### src/rtl/link_supervisor_100m.sv
// rtl/link_supervisor_100m.sv - link bring-up supervisor above the frame synchronizer
// Sequences acquire/lock/holdover/resync from per-frame status pulses and keeps link statistics.
module link_supervisor_100m #(
  parameter int LOCK_FRAMES    = 4,
  parameter int ERR_LIMIT      = 8,
  parameter int TIMEOUT_CYCLES = 4096,
  parameter int RESYNC_CYCLES  = 64,
  parameter int CNT_W          = 16
) (
  input  logic             clk_sys,
  input  logic             rst_n,
  input  logic             enable,
  input  logic             data_valid,
  input  logic             frame_error,
  input  logic             sync_lost,
  input  logic             stats_clr,
  output logic             link_up,
  output logic             resync_req,
  output logic [2:0]       link_state,
  output logic             link_change,
  output logic [CNT_W-1:0] good_cnt,
  output logic [CNT_W-1:0] crc_err_cnt,
  output logic [CNT_W-1:0] disc_cnt,
  output logic [CNT_W-1:0] loss_cnt
);

  localparam int WD_W = (TIMEOUT_CYCLES > 2) ? $clog2(TIMEOUT_CYCLES) : 1;
  localparam int RS_W = $clog2(RESYNC_CYCLES + 1);
  localparam logic [WD_W-1:0] WD_LAST   = WD_W'(TIMEOUT_CYCLES - 1);
  localparam logic [RS_W-1:0] RS_LAST   = RS_W'(RESYNC_CYCLES - 1);
  localparam logic [3:0]      LOCK_RUN  = 4'(LOCK_FRAMES);
  localparam logic [3:0]      ERR_RUN   = 4'(ERR_LIMIT);

  typedef enum logic [2:0] {
    ST_IDLE     = 3'd0,
    ST_ACQUIRE  = 3'd1,
    ST_LOCKED   = 3'd2,
    ST_HOLDOVER = 3'd3,
    ST_RESYNC   = 3'd4
  } state_t;

  state_t          state, state_nxt;
  logic [3:0]      good_run, good_run_nxt;
  logic [3:0]      err_run, err_run_nxt;
  logic [WD_W-1:0] wd_cnt, wd_cnt_nxt;
  logic [RS_W-1:0] rs_cnt, rs_cnt_nxt;
  logic            frame_evt, wd_expired, clean_good, up_nxt, counting, loss_evt;

  assign frame_evt  = data_valid | frame_error;
  assign wd_expired = (wd_cnt == WD_LAST) && !frame_evt;
  assign clean_good = data_valid && !frame_error && !sync_lost;
  assign link_state = state;

  always_comb begin
    state_nxt    = state;
    good_run_nxt = good_run;
    err_run_nxt  = err_run;
    rs_cnt_nxt   = '0;
    case (state)
      ST_IDLE: begin
        if (enable) state_nxt = ST_ACQUIRE;
      end
      ST_ACQUIRE: begin
        if (frame_error)                   good_run_nxt = 4'd0;
        else if (data_valid && sync_lost)  good_run_nxt = 4'd1;
        else if (data_valid)               good_run_nxt = good_run + 4'd1;
        else if (sync_lost)                good_run_nxt = 4'd0;
        if (good_run_nxt == LOCK_RUN)      state_nxt = ST_LOCKED;
        else if (wd_expired)               state_nxt = ST_RESYNC;
      end
      ST_LOCKED: begin
        if (frame_error)                   err_run_nxt = err_run + 4'd1;
        else if (data_valid)               err_run_nxt = 4'd0;
        if (err_run_nxt == ERR_RUN)        state_nxt = ST_RESYNC;
        else if (sync_lost || wd_expired)  state_nxt = ST_HOLDOVER;
      end
      ST_HOLDOVER: begin
        if (frame_error)                   err_run_nxt = err_run + 4'd1;
        else if (data_valid)               err_run_nxt = 4'd0;
        if (err_run_nxt == ERR_RUN)        state_nxt = ST_RESYNC;
        else if (sync_lost || wd_expired)  state_nxt = ST_RESYNC;
        else if (clean_good)               state_nxt = ST_LOCKED;
      end
      ST_RESYNC: begin
        if (rs_cnt == RS_LAST) state_nxt = ST_ACQUIRE;
        else                   rs_cnt_nxt = rs_cnt + 1'b1;
      end
      default: state_nxt = ST_IDLE;
    endcase
    if (!enable) state_nxt = ST_IDLE;
    // err_run carries across LOCKED->HOLDOVER so an error burst spanning both still trips RESYNC
    if (state_nxt != state && state_nxt != ST_HOLDOVER) begin
      good_run_nxt = 4'd0;
      err_run_nxt  = 4'd0;
    end
  end

  always_comb begin
    wd_cnt_nxt = wd_cnt + 1'b1;
    if (state_nxt != state || frame_evt || state == ST_IDLE || state == ST_RESYNC)
      wd_cnt_nxt = '0;
  end

  assign up_nxt   = (state_nxt == ST_LOCKED) || (state_nxt == ST_HOLDOVER);
  assign counting = (state != ST_IDLE);
  assign loss_evt = (state_nxt == ST_RESYNC) &&
                    (state == ST_LOCKED || state == ST_HOLDOVER);

  function automatic logic [CNT_W-1:0] sat_inc(input logic [CNT_W-1:0] v);
    return (&v) ? v : v + 1'b1;
  endfunction

  always_ff @(posedge clk_sys) begin
    if (!rst_n) begin
      state       <= ST_IDLE;
      good_run    <= 4'd0;
      err_run     <= 4'd0;
      wd_cnt      <= '0;
      rs_cnt      <= '0;
      link_up     <= 1'b0;
      resync_req  <= 1'b0;
      link_change <= 1'b0;
    end else begin
      state       <= state_nxt;
      good_run    <= good_run_nxt;
      err_run     <= err_run_nxt;
      wd_cnt      <= wd_cnt_nxt;
      rs_cnt      <= rs_cnt_nxt;
      link_up     <= up_nxt;
      resync_req  <= (state_nxt == ST_RESYNC);
      link_change <= (up_nxt != link_up);
    end
  end

  // stats_clr takes precedence over any increment landing in the same cycle
  always_ff @(posedge clk_sys) begin
    if (!rst_n || stats_clr) begin
      good_cnt    <= '0;
      crc_err_cnt <= '0;
      disc_cnt    <= '0;
      loss_cnt    <= '0;
    end else begin
      if (counting && data_valid)  good_cnt    <= sat_inc(good_cnt);
      if (counting && frame_error) crc_err_cnt <= sat_inc(crc_err_cnt);
      if (counting && sync_lost)   disc_cnt    <= sat_inc(disc_cnt);
      if (loss_evt)                loss_cnt    <= sat_inc(loss_cnt);
    end
  end

endmodule

### config.mk
export PLATFORM = ihp-sg13g2
export DESIGN_NAME = link_supervisor_100m
export DESIGN_NICKNAME = d
export VERILOG_FILES = /design/src/rtl/link_supervisor_100m.sv
export SDC_FILE = /design/constraint.sdc
export NUM_CORES = 1
export LEC_CHECK = 0
export ABC_AREA = 1
export BUFFER_PORTS_ARGS = -buffer_cell sg13g2_buf_1
export CAP_MARGIN = 10
export CORE_MARGIN = 24
export CORE_UTILIZATION = 58
export CTS_BUF_LIST = sg13g2_buf_2 sg13g2_buf_4 sg13g2_buf_8
export DETAILED_ROUTE_END_ITERATION = 8
export HOLD_SLACK_MARGIN = 0.02
export PLACE_DENSITY = 0.88
export SLEW_MARGIN = 10
export SYNTH_ARGS = -nofsm -noshare
export SYNTH_HDL_FRONTEND = slang
export SYNTH_SLANG_ARGS = --single-unit
### constraint.sdc
create_clock -name clk_sys -period 2.5 [get_ports clk_sys]
set_clock_uncertainty 0.15 [all_clocks]
set_input_delay 0.25 -clock clk_sys [delete_from_list [all_inputs] [get_ports clk_sys]]
set_output_delay 0.25 -clock clk_sys [all_outputs]
set_load 0.02 [all_outputs]
==> impl_summary.txt <==
----------------------------------------------------
[Outcome]
  Status ... finished, violations left
  Violations in the final reports ... fanout limit

[Layout]
  Layout net count ... 757
  Register area ... 0.00465 mm²
  Antenna cell count ... 0
  Area of combinational cells with multiple inputs ... 0.00347 mm²
  Proportion of layout cells with a drive suffix above 1 ... 0.0761
  Fillers ... 658
  Highest-count cells in the layout ignoring fill and taps ... sg13g2_nor2_1 (108), sg13g2_dfrbpq_1 (95), sg13g2_tiehi (95), sg13g2_buf_1 (95), sg13g2_nor3_1 (60)
  Area added between synthesis and finish ... 20.1%
  Leading cell type in the layout, fill and taps excluded ... sg13g2_nor2_1

[Route]
  Wl on Metal2 ... 8.51 mm
  Vias post-DR ... 3994
  Total iterations of the first detailed-routing run ... 4
  Total length of routed Metal3 wires ... 6.04 mm
  Remaining number of nets flagged by the antenna check after routing ... 0
  Residual DRC ... 0
  Via-to-Cell Ratio ... 5.33
  Detailed Route Iter0 Violations ... 191
  Drt wl/cell ... 20.0 µm
  Sum of Metal4 wire segment lengths after detailed routing ... 425 µm
  Total wire length after detailed routing ... 15.0 mm

[Floorplan]
  Floorplan die area ... 0.0286 mm²
  Die X-Extent ... 169 µm
  Die height ... 169 µm
  Number of top-level pins ... 77
  Tap Cells ... 0
  Initial core utilization ... 0.601
  Area of the placeable core ... 0.0142 mm²
  Rows ... 31

[Clocking]
  Num CTS Buffers ... 17
  Clock latency on the worst-skew pair ... 0.33 ns
  CTS root buf ... sg13g2_buf_4
  Maximum clock insertion buffer count ... 2
  CTS tree ... built
  CTS sink cnt ... 95
  H-tree depth ... 4
  Register clock-pin slew on the reported worst setup and hold paths ... 0.04 ns

[Timing]
  Max_slew headroom ... 0.895
  Fmax ... 445 MHz
  Minimum clock period after layout ... 2.25 ns
  Number of endpoints failing setup at the final stage ... 0
  Number of endpoints with negative hold slack in the final report ... 0
  Pins over their fanout limit ... 1
  Worst Hold Slack ... 0.0406 ns
  Slew Viols, Final ... 0
  Summed negative setup slack over all endpoints ... 0 ns
  Post-route fraction of the period consumed by the critical path ... 0.898
  Setup repair after global routing missed its margin ... false
  Transition time at the pin with the least slew margin ... 0.262 ns

[Synth]
  Number of standard cells after synthesis ... 553
  Register bit total from synthesis ... 95
  Proportion of synthesized chip area in sequential cells ... 0.546
  Number of unique standard cell types used by synthesis ... 28
  Post-Syn Area ... 0.00852 mm²
  Mean post-synth cell area ... 15.4 µm²
  Count of warnings emitted by yosys ... 1

[Power]
  Cell leakage power ... 0.291 µW
  VDD IR max ... 5.98 mV
  Power per cell area ... 291 mW/mm²

[Global routing]
  Overflow after GRT ... 0
  GRT Metal4 Usage ... 0
  Largest net degree at the start of global routing ... 17
  Vias in the first global route ... 3986
  GR Metal3 Demand/Resource ... 0.107
  GR Layer Usage Metal2 ... 0.193
  Wire length of the first global-routing pass ... 24.3 mm
  GRT Util Overall ... 0.0727
  GRT busiest layer ... Metal2
  Number of antenna violations at the first check in global routing ... 0

[Placed design]
  Count of input and output buffers ... 76
  HPWL after detailed placement ... 12.2 mm
  GP Congestion ... 0.518

[Critical path]
  Data arrival at the endpoint of the critical path ... 2.30 ns
  CP Cell Sequence ... nand2_2, nor3_2, nand4_1, nor3_2, nand3_1, buf_4, nor2_2, nand2_2, nand2_1, nand2_2, nor2_2, nand2_2, nand2_2, nand2_1, nand2_2, nand4_1, buf_1, nor2_1
  Slowest stage delay, CP ... 0.23 ns
  Critical path's slowest cell ... sg13g2_nand4_1
  Cell repeated most along the worst path ... sg13g2_nand2_2
  CP Launch Type ... flip-flop
  Critical path data required time ... 2.56 ns
  WS Path Type ... flip-flop to flip-flop
  Largest fanout on the critical path ... 8
  Crit end category ... flip-flop
  Length in cells of the worst reg-to-reg path ... 18

[Min path]
  Instance count along the most critical hold path ... 3
  Tightest Hold Check Type ... input pin to flip-flop

[Run]
  Number of maximum-capacitance violations ... 0

----------------------------------------------------
[worst paths after layout]
kind	start	slack, ns	to
max	wd_cnt[0]	0.25	wd_cnt[0]
min	rst_n	0.04	resync_req
max reg2reg	wd_cnt[0]	0.25	wd_cnt[0]
min reg2reg	rs_cnt[0]	0.11	rs_cnt[0]
[stage by stage]
| stage | power (µW) | setup slack [ns] | util | std cells | cell area (µm²) |
|---|---|---|---|---|---|
| 2_1_floorplan | 2130 | 0.466 | - | 647 | 9200 |
| 3_3_place_gp | 2150 | 0.289 | 0.689 | 728 | 9770 |
| 3_5_place_dp | 2150 | 0.180 | 0.689 | 728 | 9770 |
| 4_1_cts | 2990 | 0.156 | 0.719 | 747 | 10200 |
| 5_1_grt | 3060 | 0.0120 | 0.721 | 749 | 10200 |
| 6_report | 2970 | 0.255 | 0.721 | 749 | 10200 |
[cells in the mapped netlist, drive strengths merged]
| cell | number | area [µm²] |
|---|---|---|
| xnor2 | 12 | 174 |
| a21o | 1 | 12.7 |
| nor3 | 65 | 619 |
| a221oi | 1 | 14.5 |
| dfrbpq | 95 | 4650 |
| tiehi | 1 | 7.26 |
| and4 | 1 | 14.5 |
| nor2b | 36 | 327 |
| nand4 | 6 | 65.3 |
| nand2b | 8 | 78.0 |
| nand2 | 67 | 533 |
| xor2 | 2 | 29.0 |
| nand3 | 14 | 127 |
| a22oi | 2 | 21.7 |
| a21oi | 36 | 327 |
| and3 | 2 | 25.4 |
| nor2 | 123 | 943 |
| buf | 14 | 118 |
| o21ai | 13 | 118 |
| inv | 51 | 281 |
| and2 | 3 | 27.2 |
[registers in the layout, summed over array words and instances (netlist names)]
name	flops
crc_err_cnt	16
disc_cnt	16
err_run	4
good_cnt	16
good_run	4
link_change	1
link_state	1
link_up	1
loss_cnt	16
resync_req	1
rs_cnt	7
wd_cnt	12
[power breakdown]
group          switching [µW]  total, µW  internal (µW)
clock network             356        840            483
registers                2.12       2060           2060
logic                    56.3       72.4           16.0
[worst max-delay path: cells and delay by family, from the launching register on]
kind / cells / cell delay [ns]
AND/OR/NAND/NOR: 16 / 1.46
flip-flops: 1 / 0.21
buffers and inverters: 2 / 0.30
[layout make-up]
cell class                      instances  area share
Tie cell                               95      0.0674
Sequential cell                        95       0.455
Timing Repair Buffer                   98      0.0713
Clock buffer                           17      0.0383
Multi-Input combinational cell        392       0.340
Clock inverter                          1    0.000532
Inverter                               51      0.0277
[kinds of logic (layout without fill, tap and decap cells)]
logic type                after synthesis  in the layout  synth area share
buffers and inverters                  65            167            0.0469
AOI/OAI and AO/OA                      53             53            0.0579
and+or+nand+nor                       325            325             0.324
other                                   1             95          0.000852
xor gates and xnor gates               14             14            0.0239
DFF                                    95             95             0.546
[metal layers]
layer | up-vias | share of wire
Metal4 | 0 | 0.028
Metal3 | 103 | 0.40
Metal2 | 1734 | 0.57
Metal5 | - | 0
Metal1 | 2157 | -
[what timing repair did]
| item | 4_1_cts | 5_1_grt |
|---|---|---|
| hold endpoints to repair | 3 | 0 |
| setup buffers | 0 | 2 |
| gates resized for setup | 0 | 5 |
| hold buffers | 1 | 0 |
| endpoints found under the setup margin | 0 | 40 |
Power figures use the tool's default switching activity.
